[config.mk]
export PLATFORM = asap7
export DESIGN_NAME = sia_rx_queue_flat
export DESIGN_NICKNAME = d
export VERILOG_FILES = /design/src/rtl/sia_rx_queue_if.sv /design/src/rtl/sia_rx_queue.sv /design/src/flat_wrapper.sv
export SDC_FILE = /design/constraint.sdc
export NUM_CORES = 1
export LEC_CHECK = 0
export ABC_AREA = 1
export CAP_MARGIN = 15
export CELL_PAD_IN_SITES_DETAIL_PLACEMENT = 0
export CELL_PAD_IN_SITES_GLOBAL_PLACEMENT = 1
export CORE_MARGIN = 1
export CORE_UTILIZATION = 50
export CORNER = BC
export DETAILED_ROUTE_END_ITERATION = 16
export DONT_BUFFER_PORTS = 1
export MAX_ROUTING_LAYER = M5
export PLACE_DENSITY = 0.89
export SYNTH_ARGS = -nofsm -noshare
export SYNTH_HDL_FRONTEND = slang
export SYNTH_SLANG_ARGS = --single-unit
[constraint.sdc]
# times in ps, capacitances in fF
create_clock -name clk_i -period 350 [get_ports clk_i]
set_input_delay 17.5 -clock clk_i [delete_from_list [all_inputs] [get_ports clk_i]]
set_output_delay 17.5 -clock clk_i [all_outputs]
set_load 0.5 [all_outputs]
[src/rtl/sia_rx_queue_if.sv]
// Host-side bus of the SIA receive queue: pop/output-enable requests and head/flag status.
// The master modport is the host; the slave modport is the queue.
interface sia_rx_queue_if #(
    parameter int DATA_BITS = 12
);
    logic                 rxq_pop_i;
    logic                 rxq_oe_i;
    logic [DATA_BITS-1:0] rxq_dat_o;
    logic                 rxq_full_o;
    logic                 rxq_not_empty_o;

    modport master (
        output rxq_pop_i,
        output rxq_oe_i,
        input  rxq_dat_o,
        input  rxq_full_o,
        input  rxq_not_empty_o
    );

    modport slave (
        input  rxq_pop_i,
        input  rxq_oe_i,
        output rxq_dat_o,
        output rxq_full_o,
        output rxq_not_empty_o
    );
endinterface

[src/rtl/sia_rx_queue.sv]
// SIA receive path: oversampling async deserialiser feeding a small receive queue.
// Optional feature macro SIA_RXQ_OVERRUN_EN adds rxq_overrun_o (sticky dropped-frame flag).
module sia_rx_queue #(
    parameter int SHIFT_REG_WIDTH = 12,
    parameter int BAUD_RATE_WIDTH = 32,
    parameter int DEPTH_BITS      = 2,
    parameter int DATA_BITS       = 12
) (
    input  logic                       clk_i,
    input  logic                       reset_i,
    input  logic [4:0]                 bits_i,
    input  logic [BAUD_RATE_WIDTH-1:0] baud_i,
    input  logic                       eedd_i,
    input  logic                       eedc_i,
    input  logic                       rxd_i,
    input  logic                       rxc_i,
    sia_rx_queue_if.slave              rxq
`ifdef SIA_RXQ_OVERRUN_EN
    ,
    output logic                       rxq_overrun_o
`endif
);
    localparam int DEPTH = 1 << DEPTH_BITS;
    localparam logic [DEPTH_BITS:0] FULL_COUNT = (DEPTH_BITS + 1)'(DEPTH);

    typedef enum logic {IDLE, SAMPLE} state_t;

    state_t                     state_q, state_d;
    logic [BAUD_RATE_WIDTH-1:0] baud_cnt_q, baud_cnt_d;
    logic [4:0]                 bit_cnt_q, bit_cnt_d;
    logic [SHIFT_REG_WIDTH-1:0] shift_q, shift_d;
    logic                       rxd_meta_q, rxd_sync_q, rxd_prev_q;
    logic                       rxc_meta_q, rxc_sync_q, rxc_prev_q;
    logic [DEPTH_BITS-1:0]      wr_ptr_q, wr_ptr_d, rd_ptr_q, rd_ptr_d;
    logic [DEPTH_BITS:0]        count_q, count_d;
    logic                       overrun_q, overrun_d;

    logic [DATA_BITS-1:0]       mem [DEPTH];

    logic [BAUD_RATE_WIDTH:0]   period_ext, half_ext;
    logic [BAUD_RATE_WIDTH-1:0] half_load;
    logic [SHIFT_REG_WIDTH-1:0] shifted;
    logic                       bits_ok, push, push_ok, pop_ok, full;

    // Counter counts down to zero inclusive, so load one less than the wanted interval.
    assign period_ext = {1'b0, baud_i} + (BAUD_RATE_WIDTH + 1)'(1);
    assign half_ext   = period_ext >> 1;
    assign half_load  = (half_ext == '0) ? '0
                      : half_ext[BAUD_RATE_WIDTH-1:0] - BAUD_RATE_WIDTH'(1);
    assign shifted    = {rxd_sync_q, shift_q[SHIFT_REG_WIDTH-1:1]};
    assign bits_ok    = (bits_i != 5'd0) && (int'(bits_i) <= SHIFT_REG_WIDTH);
    assign full       = (count_q == FULL_COUNT);

    always_comb begin
        state_d    = state_q;
        baud_cnt_d = baud_cnt_q;
        bit_cnt_d  = bit_cnt_q;
        shift_d    = shift_q;
        push       = 1'b0;
        case (state_q)
            IDLE: begin
                if (eedd_i && bits_ok && rxd_prev_q && !rxd_sync_q) begin
                    baud_cnt_d = half_load;
                    bit_cnt_d  = 5'd0;
                    state_d    = SAMPLE;
                end
            end
            SAMPLE: begin
                if (baud_cnt_q == '0) begin
                    shift_d    = shifted;
                    baud_cnt_d = baud_i;
                    bit_cnt_d  = bit_cnt_q + 5'd1;
                    if (bit_cnt_q == 5'd0 && rxd_sync_q) begin
                        shift_d = '1;
                        state_d = IDLE;
                    end else if (bit_cnt_q + 5'd1 >= bits_i) begin
                        // >= so a frame length lowered mid-frame still terminates
                        push    = 1'b1;
                        shift_d = '1;
                        state_d = IDLE;
                    end
                end else if (eedc_i && rxc_sync_q && !rxc_prev_q) begin
                    baud_cnt_d = half_load;
                end else begin
                    baud_cnt_d = baud_cnt_q - BAUD_RATE_WIDTH'(1);
                end
            end
            default: state_d = IDLE;
        endcase
    end

    always_comb begin
        push_ok   = push && !full;
        pop_ok    = rxq.rxq_pop_i && (count_q != '0);
        wr_ptr_d  = push_ok ? wr_ptr_q + DEPTH_BITS'(1) : wr_ptr_q;
        rd_ptr_d  = pop_ok  ? rd_ptr_q + DEPTH_BITS'(1) : rd_ptr_q;
        count_d   = count_q;
        if (push_ok && !pop_ok) count_d = count_q + (DEPTH_BITS + 1)'(1);
        if (pop_ok && !push_ok) count_d = count_q - (DEPTH_BITS + 1)'(1);
        overrun_d = overrun_q;
        if (rxq.rxq_pop_i) overrun_d = 1'b0;
        if (push && full)  overrun_d = 1'b1;
    end

    always_ff @(posedge clk_i or negedge reset_i) begin
        if (!reset_i) begin
            state_q    <= IDLE;
            baud_cnt_q <= '0;
            bit_cnt_q  <= '0;
            shift_q    <= '1;
            rxd_meta_q <= 1'b1;
            rxd_sync_q <= 1'b1;
            rxd_prev_q <= 1'b1;
            rxc_meta_q <= 1'b0;
            rxc_sync_q <= 1'b0;
            rxc_prev_q <= 1'b0;
            wr_ptr_q   <= '0;
            rd_ptr_q   <= '0;
            count_q    <= '0;
            overrun_q  <= 1'b0;
        end else begin
            state_q    <= state_d;
            baud_cnt_q <= baud_cnt_d;
            bit_cnt_q  <= bit_cnt_d;
            shift_q    <= shift_d;
            rxd_meta_q <= rxd_i;
            rxd_sync_q <= rxd_meta_q;
            rxd_prev_q <= rxd_sync_q;
            rxc_meta_q <= rxc_i;
            rxc_sync_q <= rxc_meta_q;
            rxc_prev_q <= rxc_sync_q;
            wr_ptr_q   <= wr_ptr_d;
            rd_ptr_q   <= rd_ptr_d;
            count_q    <= count_d;
            overrun_q  <= overrun_d;
        end
    end

    // Storage carries no reset so it can map onto distributed RAM.
    always_ff @(posedge clk_i) begin
        if (push_ok) mem[wr_ptr_q] <= shifted[SHIFT_REG_WIDTH-1 -: DATA_BITS];
    end

    assign rxq.rxq_dat_o       = rxq.rxq_oe_i ? mem[rd_ptr_q] : '0;
    assign rxq.rxq_full_o      = full;
    assign rxq.rxq_not_empty_o = (count_q != '0);

`ifdef SIA_RXQ_OVERRUN_EN
    assign rxq_overrun_o = overrun_q;
`else
    logic unused_overrun;
    assign unused_overrun = overrun_q;
`endif
endmodule

[src/flat_wrapper.sv]
// flat-port wrapper written by rule: the top's interface ports become plain ports
module sia_rx_queue_flat 
#(
    parameter int SHIFT_REG_WIDTH = 12,
    parameter int BAUD_RATE_WIDTH = 32,
    parameter int DEPTH_BITS      = 2,
    parameter int DATA_BITS       = 12
)
  (clk_i, reset_i, bits_i, baud_i, eedd_i, eedc_i, rxd_i, rxc_i, rxq_rxq_pop_i, rxq_rxq_oe_i, rxq_rxq_dat_o, rxq_rxq_full_o, rxq_rxq_not_empty_o);
  sia_rx_queue_if #(.DATA_BITS(DATA_BITS)) rxq_i ();
  input  logic clk_i;
  input  logic reset_i;
  input  logic [4:0] bits_i;
  input  logic [BAUD_RATE_WIDTH-1:0] baud_i;
  input  logic eedd_i;
  input  logic eedc_i;
  input  logic rxd_i;
  input  logic rxc_i;
  input wire logic [$bits(rxq_i.rxq_pop_i)-1:0] rxq_rxq_pop_i;
  input wire logic [$bits(rxq_i.rxq_oe_i)-1:0] rxq_rxq_oe_i;
  output wire logic [$bits(rxq_i.rxq_dat_o)-1:0] rxq_rxq_dat_o;
  output wire logic [$bits(rxq_i.rxq_full_o)-1:0] rxq_rxq_full_o;
  output wire logic [$bits(rxq_i.rxq_not_empty_o)-1:0] rxq_rxq_not_empty_o;
  assign rxq_i.rxq_pop_i = rxq_rxq_pop_i;
  assign rxq_i.rxq_oe_i = rxq_rxq_oe_i;
  assign rxq_rxq_dat_o = rxq_i.rxq_dat_o;
  assign rxq_rxq_full_o = rxq_i.rxq_full_o;
  assign rxq_rxq_not_empty_o = rxq_i.rxq_not_empty_o;
  sia_rx_queue #(.SHIFT_REG_WIDTH(SHIFT_REG_WIDTH), .BAUD_RATE_WIDTH(BAUD_RATE_WIDTH), .DEPTH_BITS(DEPTH_BITS), .DATA_BITS(DATA_BITS)) u_core (.clk_i(clk_i), .reset_i(reset_i), .bits_i(bits_i), .baud_i(baud_i), .eedd_i(eedd_i), .eedc_i(eedc_i), .rxd_i(rxd_i), .rxc_i(rxc_i), .rxq(rxq_i));
endmodule
Yosys cells after proc, flatten, opt, wreduce, memory -nomap -nowiden
Memories as Yosys holds them, arrays and structs flattened.
Index checks and enable logic that the tools add are counted.
{"block": "totals", "register_bits": 63, "mem_bits_rw": 48, "input_bits": 45, "output_inout_bits": 14, "memories": 1}
{"block": "classes", "n_addsub": 8, "n_lt_le_gt_ge": 2, "eq_ne": 3, "n_mux": 24, "bitwise_logic": 1, "reduce_logical": 24}
{"memory": "u_core.mem", "words": 4, "word_bits": 12, "rd": 1, "rd_clocked_by_memory_dff": 0, "wr": 1, "line_no": "sia_rx_queue.sv:38", "rtl": "logic [DATA_BITS-1:0] mem [DEPTH];"}
{"operator": "32-bit 2-to-1 mux", "count": 4}
{"operator": "32-bit one-hot mux with 2 select lines", "count": 1}
{"operator": "32-bit by 1-bit subtractor with 32-bit output, second input constant", "count": 2}
{"operator": "12-bit 2-to-1 mux", "count": 3}
{"operator": "32-bit by 1-bit adder with 33-bit output, second input constant", "count": 1}
{"operator": "33-bit logical NOT", "count": 1}
{"operator": "32-bit logical NOT", "count": 1}
{"operator": "1-bit logical AND", "count": 11}
{"operator": "1-bit 2-to-1 mux", "count": 10}
{"operator": "5-bit 2-to-1 mux", "count": 2}
{"operator": "5-bit one-hot mux with 2 select lines", "count": 1}
{"operator": "3-bit 2-to-1 mux", "count": 2}
{"operator": "5-bit by 1-bit adder with 5-bit output, second input constant", "count": 1}
{"operator": "5-bit >= comparator", "count": 1}
{"operator": "5-bit by 4-bit less-or-equal comparator with 1-bit output, second input constant", "count": 1}
{"operator": "1-bit logical NOT", "count": 5}
{"operator": "5-bit logical NOT", "count": 1}
{"operator": "5-bit nonzero test", "count": 1}
{"operator": "2-bit by 1-bit adder with 2-bit output, second input constant", "count": 2}
{"operator": "2-bit AND reduction", "count": 2}
{"operator": "3-bit by 1-bit adder with 3-bit output, second input constant", "count": 1}
{"operator": "3-bit == test, second input constant", "count": 1}
{"operator": "3-bit nonzero test", "count": 1}
{"operator": "3-bit by 1-bit subtractor with 3-bit output, second input constant", "count": 1}
{"operator": "5 further kinds", "count": 5}

Logic depth before layout (Yosys ltp)
Gate-level depths: netlist (run 1).
{"block": "depth", "word_depth": 10, "ltp_mapped": 17, "ltp_nobuf": 15}

Least setup slack after synthesis (run 1)
OpenSTA, ideal clock, no wires.
{"block": "synth_timing", "kind": "reg-to-reg", "start": "reg u_core.baud_cnt_q[0]", "end": "mem u_core.mem[2][0]", "setup_time_ps": 14.8, "arrival_time_ps": 302.2, "setup_slack_ps": 33.0, "path_stages_with_launch": 15, "path_buffers": 2, "cell_sequence": "DFFASRHQNx1 > NAND2x1 > NOR2x2 > NAND3x1 > INVx1 > NAND3x1 > NOR3x1 > NAND3x1 > NOR3x1 > NAND2x2 > OR3x1 > BUFx3 > BUFx3 > NAND2x1 > OAI21x1"}
{"block": "synth_between", "elab_chain_len": 6}
{"element": "start, declared", "line_no": "sia_rx_queue.sv:29", "rtl": "logic [BAUD_RATE_WIDTH-1:0] baud_cnt_q, baud_cnt_d;"}
{"element": "start signal, assigned", "line_no": "sia_rx_queue.sv:123", "rtl": "baud_cnt_q <= baud_cnt_d;"}
{"element": "32-bit logical NOT", "line_no": "sia_rx_queue.sv:69", "rtl": "if (baud_cnt_q == '0) begin"}
{"element": "1-bit 2-to-1 mux", "line_no": "sia_rx_queue.sv:69"}
{"element": "1-bit 2-to-1 mux", "line_no": "sia_rx_queue.sv:60", "rtl": "case (state_q)"}
{"element": "1-bit logical AND", "line_no": "sia_rx_queue.sv:93", "rtl": "push_ok = push && !full;"}
{"element": "1-bit 2-to-1 mux", "line_no": "sia_rx_queue.sv:141", "rtl": "if (push_ok) mem[wr_ptr_q] <= shifted[SHIFT_REG_WIDTH-1 -: DATA_BITS];"}
{"element": "1-bit 2-to-1 mux (implied by the code)", "line_no": "sia_rx_queue.sv:141"}
{"element": "end, declared", "line_no": "sia_rx_queue.sv:38"}
Every way passes these cells.

Worst setup path after layout (run 1)
{"block": "layout_timing", "start": "reg u_core.baud_cnt_q[0]", "end": "mem u_core.mem[2][6]"}
The elaborated chain is that of the path after synthesis.

==> flow_metrics.env, run 1 <==
export IMPL_floorplan_initialDensity_pct=50.7
export IMPL_totalNegativeSetupSlack_ps=0
export IMPL_max_slew_margin_rel_pct=24.1
export IMPL_final_setup_worst_slack_ps=18.1
export IMPL_run_status="complete, no violations"
export IMPL_timing_critical_path_max_delay_family="simple AND/OR/NAND/NOR gates"
export IMPL_die_area_um2=336
export IMPL_detailedRoute_firstPassIterationCount=3
export IMPL_n_fill_cell=1438
export IMPL_gp_routability_congestion=0.625
export IMPL_die_w_um=18.3
export IMPL_io_pins=59
export IMPL_rows=60
export IMPL_cts_inserted_buffers=9
export IMPL_wirelength_m2_mm=1.05
export IMPL_clk_insertion_delay_late_ps=55
export IMPL_track_usage_pct=12.8
export IMPL_critPathMaxStageDelay_ps=48
export IMPL_wirelength_per_cell_um=1.97
export IMPL_min_delay_path_class="input port to asynchronous set/reset pin"
export IMPL_power_leakage_nw=86.9
export IMPL_report_final_slew_viol_count=0
export IMPL_postSynthAreaPerCell_um2=0.120
export IMPL_finalCritPeriodShare_pct=94.8
export IMPL_type_of_the_worst_setup_path="flop to flop"
export IMPL_via_per_inst=6.92
export IMPL_synth_yosys_warnings=1
export IMPL_post_route_drc_count=0
export IMPL_clock_sink_count=110
export IMPL_critical_path_buf_inv_count=2
export IMPL_timing_critical_path_from_type="flop"
export IMPL_port_buffers=0
export IMPL_timing_hold_violations_final=0
export IMPL_synth_area_um2=133
export IMPL_timing_worst_slew_pin_value_ps=243
export IMPL_detail_route_iter0_violations=193
export IMPL_synth_lib_cells_used_distinct=39
export IMPL_post_route_cells_drive_above_1_share_pct=23.6
export IMPL_via_count=9541
export IMPL_m3_length_mm=1.43
export IMPL_grt_pass1_vias=8859
export IMPL_diodes=0
export IMPL_worstPathCellList="NAND2x1, NOR2x2, NAND3x2, INVx1, NAND3x1, NOR3x1, NAND3x1, NOR3x1, NAND2x2, OR3x1, BUFx6f, NAND2x1, OAI21x1"
export IMPL_pin_count_of_the_biggest_net_entering_global_routing=63
export IMPL_grt_setup_unrepaired="false"
export IMPL_critical_path_slowest_cell="DFFASRHQNx1"
export IMPL_data_arrival_time_of_the_worst_path_ps=375
export IMPL_max_cap_violations=0
export IMPL_area_delta_synth_final_pct=10.4
export IMPL_max_clock_freq_mhz=3010
export IMPL_final_stage_net_count=1298
export IMPL_seq_area_frac_synth_pct=28.1
export IMPL_grt_first_pass_wirelength_mm=4.38
export IMPL_clkSlewWorstSetupHoldPaths_ps=29
export IMPL_drt_antenna_net_count=0
export IMPL_cts_buffer_depth=2
export IMPL_fin_skew_ps=6.66
export IMPL_detail_route_wirelength_mm=2.72
export IMPL_pre_cts_ws_ps=12.8
export IMPL_detailed_routed_wire_length_on_m4_um=198
export IMPL_layout_min_cycle_time_ps=332
export IMPL_htree_levels=3
export IMPL_syn_instance_count=1110
export IMPL_cts_tree="done"
export IMPL_residual_overflow_from_global_routing=0
export IMPL_core_area_um2=263
export IMPL_die_height_um=18.3
export IMPL_clk_root_buffer_cell="BUFx4"
export IMPL_max_vdd_ir_drop_mv=6.45
export IMPL_report_final_setup_viol=0
export IMPL_critical_path_required_ps=393
export IMPL_nature_of_the_critical_path_endpoint="flop"
export IMPL_power_density_nw_per_um2=12300
export IMPL_dp_hpwl_mm=2.01
export IMPL_synth_register_bits=110
export IMPL_timing_critical_path_fanout_max=24
-- through the flow --
step           area, um2  utilization [%]  hold WS, ps  power, mW  cells
5_1_grt              147             55.9       0.0653       1.88   1378
3_3_place_gp         136             51.6         6.63       1.46   1247
4_1_cts              147             55.8        0.240       1.81   1377
6_report             147             55.9        0.334       1.82   1378
2_1_floorplan        136                -        -8.29       1.40   1171
3_5_place_dp         136             51.6         7.60       1.46   1247
-- power breakdown --
group | total (mW) | switching, mW | internal (mW)
registers | 0.642 | 0.104 | 0.537
logic | 0.870 | 0.448 | 0.421
clock network | 0.305 | 0.211 | 0.0939
-- flip-flops by register name (all words and copies together), names as in the netlist --
name	count
u_core.rxd_prev_q	1
u_core.rxc_sync_q	1
u_core.rxd_meta_q	1
u_core.shift_q	11
u_core.count_q	3
u_core.baud_cnt_q	32
u_core.mem	48
u_core.bit_cnt_q	5
u_core.wr_ptr_q	2
u_core.rxc_prev_q	1
u_core.rd_ptr_q	2
u_core.rxd_sync_q	1
u_core.rxc_meta_q	1
u_core.state_q	1
-- timing repair --
| action | 4_1_cts | 5_1_grt |
|---|---|---|
| hold buffers | 114 | 1 |
| resized for setup | 0 | 2 |
| setup buffers | 0 | 0 |
| setup endpoints to repair | 0 | 27 |
| hold endpoints to repair | 100 | 1 |
-- cells in the mapped netlist (all sizes together) --
cell / instances / area share [%]
AND3: 22 / 1.4
NAND3: 18 / 2.3
NOR3: 8 / 0.96
INV: 128 / 4.2
BUF: 60 / 4.0
XOR2: 39 / 4.7
AND4: 29 / 2.2
OAI21: 93 / 8.1
AO32: 2 / 0.17
OA211: 2 / 0.17
NOR2: 136 / 9.2
TIEHI: 1 / 0.033
AND2: 38 / 2.5
OR3: 4 / 0.26
AOI221: 3 / 0.46
OA21: 20 / 1.5
AOI21: 40 / 3.5
OA22: 2 / 0.22
AOI211: 1 / 0.13
XNOR2: 22 / 2.6
OR5: 3 / 0.26
OR4: 15 / 1.1
DFFHQN: 48 / 10
DFFASRHQN: 62 / 18
OR2: 4 / 0.26
AO22: 15 / 1.5
AOI22: 5 / 0.55
AO21: 90 / 5.9
NAND2: 200 / 14
-- path summary, 6_finish.rpt --
kind	start	end	slack [ps]	cells after the start
max	u_core.baud_cnt_q[0]	u_core.mem[2][6]	18	13
min	reset_i	u_core.baud_cnt_q[3]	0.3	1
max reg2reg	u_core.baud_cnt_q[0]	u_core.mem[2][6]	18	13
min reg2reg	u_core.rxd_meta_q	u_core.rxd_sync_q	32	1
max in group asynchronous	reset_i	u_core.shift_q[6]	248	1
min in group clk_i	baud_i[9]	u_core.baud_cnt_q[8]	0.4	5
-- cell type report --
cell class / instances / area (um2) / share of cell area (%)
Multi-Input combinational cell: 811 / 85.2 / 57.8
Sequential cell: 110 / 37.5 / 25.5
Timing Repair Buffer: 131 / 10.0 / 6.80
Inverter: 128 / 5.63 / 3.82
Tap cell: 120 / 3.50 / 2.38
Tie cell: 62 / 2.71 / 1.84
Clock inverter: 7 / 1.84 / 1.25
Clock buffer: 9 / 0.919 / 0.624
-- cell families after synthesis --
group           synth area share [%]
flops                           28.1
buf+inv                         8.21
simple gates                    34.1
xor+xnor                        7.33
other cells                   0.0328
compound gates                  22.2
-- worst reg2reg max path, stage by stage, from the launching register on --
cell and delay, ps:
DFFASRHQNx1 48, NAND2x1 25, NOR2x2 24, NAND3x2 25, INVx1 16, NAND3x1 24, NOR3x1 18, NAND3x1 18
NOR3x1 19, NAND2x2 33, OR3x1 20, BUFx6f 23, NAND2x1 22, OAI21x1 7
-- cell usage in the layout, fill, tap and decap left out, drive strengths merged, types with 8 or more instances in the layout --
master     synthesis  final
NAND3             18     18
DFFASRHQN         62     62
BUF               60    140
AND4              29     29
XOR2              39     39
NOR2             136    136
OAI21             93     93
XNOR2             22     22
NOR3               8      8
AND3              22     22
TIEHI              1     62
AO21              90     90
AO22              15     15
NAND2            200    200
AOI21             40     40
DFFHQN            48     48
OA21              20     20
OR4               15     15
AND2              38     38
INV              128    131
-- routing by layer --
| layer | share of wire (%) | global-route usage, % | up-vias |
|---|---|---|---|
| M2 | 39 | 22.9 | 5273 |
| M7 | 0 | - | - |
| M3 | 53 | 21.4 | 408 |
| M6 | 0 | - | 0 |
| M5 | 1.5 | 1.53 | 0 |
| M4 | 7.3 | 1.73 | 38 |
| M1 | - | - | 3822 |
Note: power is estimated with default switching activity, not from simulation.
==> run 2, diff against run 1 <==
--- a/config.mk
+++ b/config.mk
@@ -7,15 +7,13 @@
 export LEC_CHECK = 0
 export ABC_AREA = 1
 export CAP_MARGIN = 15
-export CELL_PAD_IN_SITES_DETAIL_PLACEMENT = 0
-export CELL_PAD_IN_SITES_GLOBAL_PLACEMENT = 1
 export CORE_MARGIN = 1
 export CORE_UTILIZATION = 50
 export CORNER = BC
 export DETAILED_ROUTE_END_ITERATION = 16
 export DONT_BUFFER_PORTS = 1
 export MAX_ROUTING_LAYER = M5
-export PLACE_DENSITY = 0.89
+export PLACE_DENSITY = 0.77
 export SYNTH_ARGS = -nofsm -noshare
 export SYNTH_HDL_FRONTEND = slang
 export SYNTH_SLANG_ARGS = --single-unit
==> constraint.sdc (replaced) <==
# times in ps, capacitances in fF
create_clock -name clk_i -period 298 [get_ports clk_i]
set_input_delay 14.9 -clock clk_i [delete_from_list [all_inputs] [get_ports clk_i]]
set_output_delay 14.9 -clock clk_i [all_outputs]
set_load 0.5 [all_outputs]
==> flow_metrics.env, run 2 (synthesis results as in run 1) <==
export IMPL_n_fill_cell=1395
export IMPL_wirelength_per_cell_um=1.93
export IMPL_report_final_slew_viol_count=0
export IMPL_track_usage_pct=12.8
export IMPL_diodes=0
export IMPL_worstPathCellList="NAND2x1, NOR2x2, NAND3x2, NOR3x2, BUFx3, NAND2x1, OR5x1, NOR2x1, NAND2x1, NOR2x1, AND2x2, BUFx2, NOR2x1, NAND2x1, BUFx2"
export IMPL_dp_hpwl_mm=2.01
export IMPL_timing_hold_violations_final=0
export IMPL_layout_min_cycle_time_ps=291
export IMPL_detail_route_wirelength_mm=2.75
export IMPL_cts_buffer_depth=2
export IMPL_multiInputGateArea_um2=85.4
export IMPL_cts_inserted_buffers=9
export IMPL_htree_levels=3
export IMPL_die_height_um=18.3
export IMPL_floorplan_initialDensity_pct=50.7
export IMPL_io_pins=59
export IMPL_grt_pass1_vias=9021
export IMPL_number_of_flip_flops_in_the_largest_register=48
export IMPL_critical_path_startpoint="u_core.baud_cnt_q[0]"
export IMPL_worstHoldStart="baud_i[8]"
export IMPL_largest_register="u_core.mem"
export IMPL_critical_path_buf_inv_count=3
export IMPL_max_slew_margin_rel_pct=25.0
export IMPL_via_per_inst=6.86
export IMPL_core_area_um2=263
export IMPL_dp_cells=1278
export IMPL_drt_antenna_net_count=0
export IMPL_power_leakage_nw=93.3
export IMPL_layoutNonFillerInstCount=1429
export IMPL_fin_skew_ps=5.71
export IMPL_layout_utilization_pct=58.0
export IMPL_detailedRoute_firstPassIterationCount=4
export IMPL_most_common_cell_after_layout_fill_and_taps_aside="NAND2x1"
export IMPL_power_density_nw_per_um2=14800
export IMPL_seqCellArea_um2=37.5
export IMPL_clk_insertion_delay_late_ps=54
export IMPL_wirelength_m2_mm=1.02
export IMPL_max_vdd_ir_drop_mv=9.10
export IMPL_via_count=9799
export IMPL_clkSlewWorstSetupHoldPaths_ps=28
export IMPL_nature_of_the_critical_path_endpoint="flop"
export IMPL_port_buffers=0
export IMPL_max_clock_freq_mhz=3430
export IMPL_reg_top3="u_core.mem (48), u_core.baud_cnt_q (32), u_core.shift_q (11)"
export IMPL_m3_length_mm=1.44
export IMPL_detailed_routed_wire_length_on_m4_um=249
export IMPL_critical_path_required_ps=339
export IMPL_final_cell_mix="NAND2x1 (191), NOR2x1 (129), INVx1 (125)"
export IMPL_timing_critical_path_max_delay_family="simple AND/OR/NAND/NOR gates"
export IMPL_type_of_the_worst_setup_path="flop to flop"
export IMPL_die_w_um=18.3
export IMPL_post_route_cells_drive_above_1_share_pct=26.8
export IMPL_min_delay_path_class="input port to flop"
export IMPL_critPathMaxStageDelay_ps=48
export IMPL_rows=60
export IMPL_clk_root_buffer_cell="BUFx4"
export IMPL_pin_count_of_the_biggest_net_entering_global_routing=63
export IMPL_dpl_cell_area_um2=139
export IMPL_totalNegativeSetupSlack_ps=0
export IMPL_cp_common_cell="NAND2x1"
export IMPL_critical_path_slowest_cell="DFFASRHQNx1"
export IMPL_timing_worst_slew_pin_value_ps=240
export IMPL_gp_routability_congestion=0.617
export IMPL_cts_tree="done"
export IMPL_residual_overflow_from_global_routing=0
export IMPL_area_delta_synth_final_pct=14.5
export IMPL_timing_critical_path_fanout_max=7
export IMPL_finish_instance_area_um2=153
export IMPL_report_power_total_mw=2.26
export IMPL_report_final_setup_viol=0
export IMPL_finalCritPeriodShare_pct=97.8
export IMPL_clock_sink_count=110
export IMPL_run_status="complete, no violations"
export IMPL_grt_setup_unrepaired="true"
export IMPL_r2r_start="u_core.baud_cnt_q[0]"
export IMPL_final_stage_net_count=1349
export IMPL_timing_critical_path_from_type="flop"
export IMPL_data_arrival_time_of_the_worst_path_ps=333
export IMPL_grt_first_pass_wirelength_mm=4.37
export IMPL_max_cap_violations=0
export IMPL_die_area_um2=336
export IMPL_detail_route_iter0_violations=181
export IMPL_post_route_drc_count=0
==> run 2: cell count changes in the layout (fill, tap and decap cells not counted), moves of 2 or more <==
cell / before / now
BUFx6f: 4 / 8
BUFx2: 115 / 110
BUFx3: 12 / 61
CKINVDCx8: 0 / 2
==> run 2: worst reg2reg max path: stages, from the launching register on <==
cell and delay (ps):
DFFASRHQNx1 48, NAND2x1 15, NOR2x2 14, NAND3x2 16, NOR3x2 13, BUFx3 21, NAND2x1 8, OR5x1 34
NOR2x1 18, NAND2x1 12, NOR2x1 17, AND2x2 18, BUFx2 13, NOR2x1 9, NAND2x1 10, BUFx2 13
==> run 2: layout make-up <==
type | count | area share (%)
Timing Repair Buffer | 182 | 9.79
Inverter | 128 | 3.70
Multi-Input combinational cell | 811 | 55.9
Tie cell | 62 | 1.78
Sequential cell | 110 | 24.6
Clock buffer | 10 | 0.888
Clock inverter | 6 | 1.07
Tap cell | 120 | 2.29
==> run 2: routing by layer <==
layer	global-route usage (%)	vias up	part of all wire, %
M6	-	0	0
M7	-	-	0
M4	2.03	36	9.0
M2	22.8	5350	37
M3	21.1	491	52
M1	-	3922	-
M5	1.60	0	1.5
==> run 2: through the flow <==
stage / hold WS (ps) / setup slack, ps
6_report: 2.85 / 6.63
5_1_grt: 1.33 / -4.65
4_1_cts: 0.460 / 0.507
3_5_place_dp: 2.00 / 2.42
3_3_place_gp: 1.46 / 5.27
2_1_floorplan: -10.9 / -2.65
==> run 2: path summary, 6_finish.rpt <==
path | cells past startpoint | slack, ps | endpoint
max | 15 | 7 | u_core.baud_cnt_q[6]
min | 5 | 3 | u_core.baud_cnt_q[8]
max reg2reg | 15 | 7 | u_core.baud_cnt_q[6]
min reg2reg | 1 | 32 | u_core.rxc_sync_q
max in group asynchronous | 1 | 202 | u_core.shift_q[7]
min in group asynchronous | 1 | 3 | u_core.rd_ptr_q[0]
==> run 2: power by group <==
group | internal [mW] | total (mW) | switching [mW]
Combinational | 0.569 | 1.15 | 0.581
Sequential | 0.631 | 0.723 | 0.0919
Clock | 0.147 | 0.384 | 0.236
Total | 1.35 | 2.26 | 0.909
==> run 2: repair_timing <==
action	4_1_cts	5_1_grt
hold buffers	117	0
resized for setup	0	11
setup endpoints to repair	0	67
hold endpoints to repair	100	0
setup buffers	0	17
==> run 3, diff against run 2 <==
--- a/config.mk
+++ b/config.mk
@@ -8,12 +8,12 @@
 export ABC_AREA = 1
 export CAP_MARGIN = 15
 export CORE_MARGIN = 1
-export CORE_UTILIZATION = 50
+export CORE_UTILIZATION = 60
 export CORNER = BC
 export DETAILED_ROUTE_END_ITERATION = 16
 export DONT_BUFFER_PORTS = 1
 export MAX_ROUTING_LAYER = M5
-export PLACE_DENSITY = 0.77
+export PLACE_DENSITY = 0.85
 export SYNTH_ARGS = -nofsm -noshare
 export SYNTH_HDL_FRONTEND = slang
 export SYNTH_SLANG_ARGS = --single-unit
==> constraint.sdc (replaced) <==
# times in ps, capacitances in fF
create_clock -name clk_i -period 305 [get_ports clk_i]
set_input_delay 15.25 -clock clk_i [delete_from_list [all_inputs] [get_ports clk_i]]
set_output_delay 15.25 -clock clk_i [all_outputs]
set_load 0.5 [all_outputs]
==> flow_metrics.env, run 3 (synthesis results as in run 1) <==
export IMPL_run_status="complete, no violations"
export IMPL_final_setup_worst_slack_ps=7.51
export IMPL_cts_buffer_depth=2
export IMPL_post_route_drc_count=0
export IMPL_critical_path_slowest_cell="DFFASRHQNx1"
export IMPL_number_of_flip_flops_in_the_largest_register=48
export IMPL_p_int_mw=1.24
export IMPL_min_delay_path_class="input port to flop"
export IMPL_gp_routability_congestion=0.614
export IMPL_max_vdd_ir_drop_mv=4.44
export IMPL_port_buffers=0
export IMPL_area_delta_synth_final_pct=11.6
export IMPL_report_final_slew_viol_count=0
export IMPL_power_leakage_nw=89.3
export IMPL_timing_worst_slew_pin_value_ps=239
export IMPL_cts_inserted_buffers=9
export IMPL_nature_of_the_critical_path_endpoint="flop"
export IMPL_critPathMaxStageDelay_ps=48
export IMPL_max_cap_violations=0
export IMPL_fin_skew_ps=4.28
export IMPL_timing_critical_path_fanout_max=12
export IMPL_timing_hold_violations_final=0
export IMPL_most_common_cell_after_layout_fill_and_taps_aside="NAND2x1"
export IMPL_m3_length_mm=1.48
export IMPL_detailed_routed_wire_length_on_m4_um=267
export IMPL_max_slew_margin_rel_pct=25.5
export IMPL_dp_hpwl_mm=2.03
export IMPL_die_area_um2=286
export IMPL_timing_critical_path_from_type="flop"
export IMPL_die_w_um=16.9
export IMPL_critical_path_buf_inv_count=2
export IMPL_residual_overflow_from_global_routing=0
export IMPL_switching_fraction_of_total_power_pct=40.5
export IMPL_max_clock_freq_mhz=3360
export IMPL_detailedRoute_firstPassIterationCount=4
export IMPL_finalCritPeriodShare_pct=97.5
export IMPL_critical_path_required_ps=343
export IMPL_wirelength_m2_um=945
export IMPL_post_route_cells_drive_above_1_share_pct=25.2
export IMPL_clock_power_share_pct=14.8
export IMPL_clock_sink_count=110
export IMPL_detail_route_wirelength_mm=2.77
export IMPL_wirelength_per_cell_um=1.98
export IMPL_data_arrival_time_of_the_worst_path_ps=336
export IMPL_pre_cts_ws_ps=1.73
export IMPL_reg_top3="u_core.mem (48), u_core.baud_cnt_q (32), u_core.shift_q (11)"
export IMPL_report_power_total_mw=2.08
export IMPL_type_of_the_worst_setup_path="flop to flop"
export IMPL_drt_antenna_net_count=0
export IMPL_grt_first_pass_wirelength_mm=4.42
export IMPL_timing_critical_path_max_delay_family="simple AND/OR/NAND/NOR gates"
export IMPL_pin_count_of_the_biggest_net_entering_global_routing=63
export IMPL_floorplan_initialDensity_pct=61.6
export IMPL_core_area_um2=217
export IMPL_grt_pass1_vias=9156
export IMPL_io_pins=59
export IMPL_power_net_switching_mw=0.843
export IMPL_grt_setup_unrepaired="true"
export IMPL_final_stage_net_count=1325
export IMPL_worstPathCellList="NAND2x1, NOR2x1, NAND3x2, NOR3x1, NAND3x1, NOR3x1, NAND3x1, OA21x2, BUFx3, AOI221x1, BUFx2, OAI21x1"
export IMPL_comb_power_share_pct=51.0
export IMPL_final_cell_mix="NAND2x1 (192), NOR2x1 (129), INVx1 (125)"
export IMPL_die_height_um=16.9
export IMPL_power_density_nw_per_um2=14000
export IMPL_report_final_setup_viol=0
export IMPL_htree_levels=3
export IMPL_layout_min_cycle_time_ps=297
export IMPL_largest_register="u_core.mem"
export IMPL_track_usage_pct=15.4
export IMPL_cts_tree="done"
export IMPL_clk_insertion_delay_late_ps=52
export IMPL_totalNegativeSetupSlack_ps=0
export IMPL_sequentialPowerShare_pct=34.2
export IMPL_detail_route_iter0_violations=148
export IMPL_clkSlewWorstSetupHoldPaths_ps=25
export IMPL_diodes=0
export IMPL_clk_root_buffer_cell="BUFx4"
export IMPL_via_per_inst=6.99
export IMPL_rows=54
export IMPL_via_count=9739
run 3: path summary, 6_finish.rpt:
kind                                       from               endpoint  slack [ps]  cells after the start
max                        u_core.baud_cnt_q[5]   u_core.baud_cnt_q[8]           8                     12
min                                  baud_i[25]  u_core.baud_cnt_q[25]           2                      5
max reg2reg                u_core.baud_cnt_q[5]   u_core.baud_cnt_q[8]           8                     12
min reg2reg                   u_core.rxd_meta_q      u_core.rxd_sync_q          31                      1
max in group asynchronous               reset_i      u_core.shift_q[9]         195                      2
min in group asynchronous               reset_i  u_core.baud_cnt_q[23]          10                      2
run 3: repair_timing:
action                                 in CTS  in global routing
hold buffers                              110                  3
endpoints found under the hold margin     100                  3
cloned                                      0                  2
setup buffers                               0                  8
resized for setup                           1                 16
setup endpoints to repair                   1                 67
pin swaps                                   0                  5
run 3: tightest hold or removal path, delay by kind of cell:
kind            cells  cell delay, ps
compound gates      1              15
simple gates        2              14
buf+inv             2              25
run 3: area by class of cell:
cell class	count	area, um2
clock inverter	6	0.758
fill	1092	67.7
multi-input combinational	812	85.2
clock buffer	10	1.15
timing repair buffer	157	12.7
tap	108	3.15
tie	62	2.71
inverter	128	5.66
sequential	110	37.5
run 3: power groups by stage:
stage | logic [mW] | clock network, mW | registers [mW]
after floorplan | 0.878 | 0 | 0.732
after global placement | 0.987 | 0 | 0.728
after detailed placement | 0.997 | 0 | 0.729
after CTS | 1.05 | 0.308 | 0.711
after global routing | 1.10 | 0.323 | 0.718
final | 1.06 | 0.307 | 0.711
run 3: routing by layer:
layer / track usage (%) / vias to the layer above / share of wire, %
M4: 2.19 / 54 / 9.7
M5: 2.43 / 0 / 2.5
M7: - / - / 0
M3: 26.4 / 585 / 54
M6: - / 0 / 0
M2: 25.9 / 5223 / 34
M1: - / 3877 / -
run 3: metrics by stage:
stage	instances	hold slack (ps)	utilization, %	area (um2)
after floorplan	1171	-10.5	-	136
after global placement	1254	2.71	63.5	137
after detailed placement	1254	-0.313	63.5	137
after CTS	1380	0.164	68.1	147
after global routing	1393	0.472	68.7	149
final	1393	2.09	68.7	149
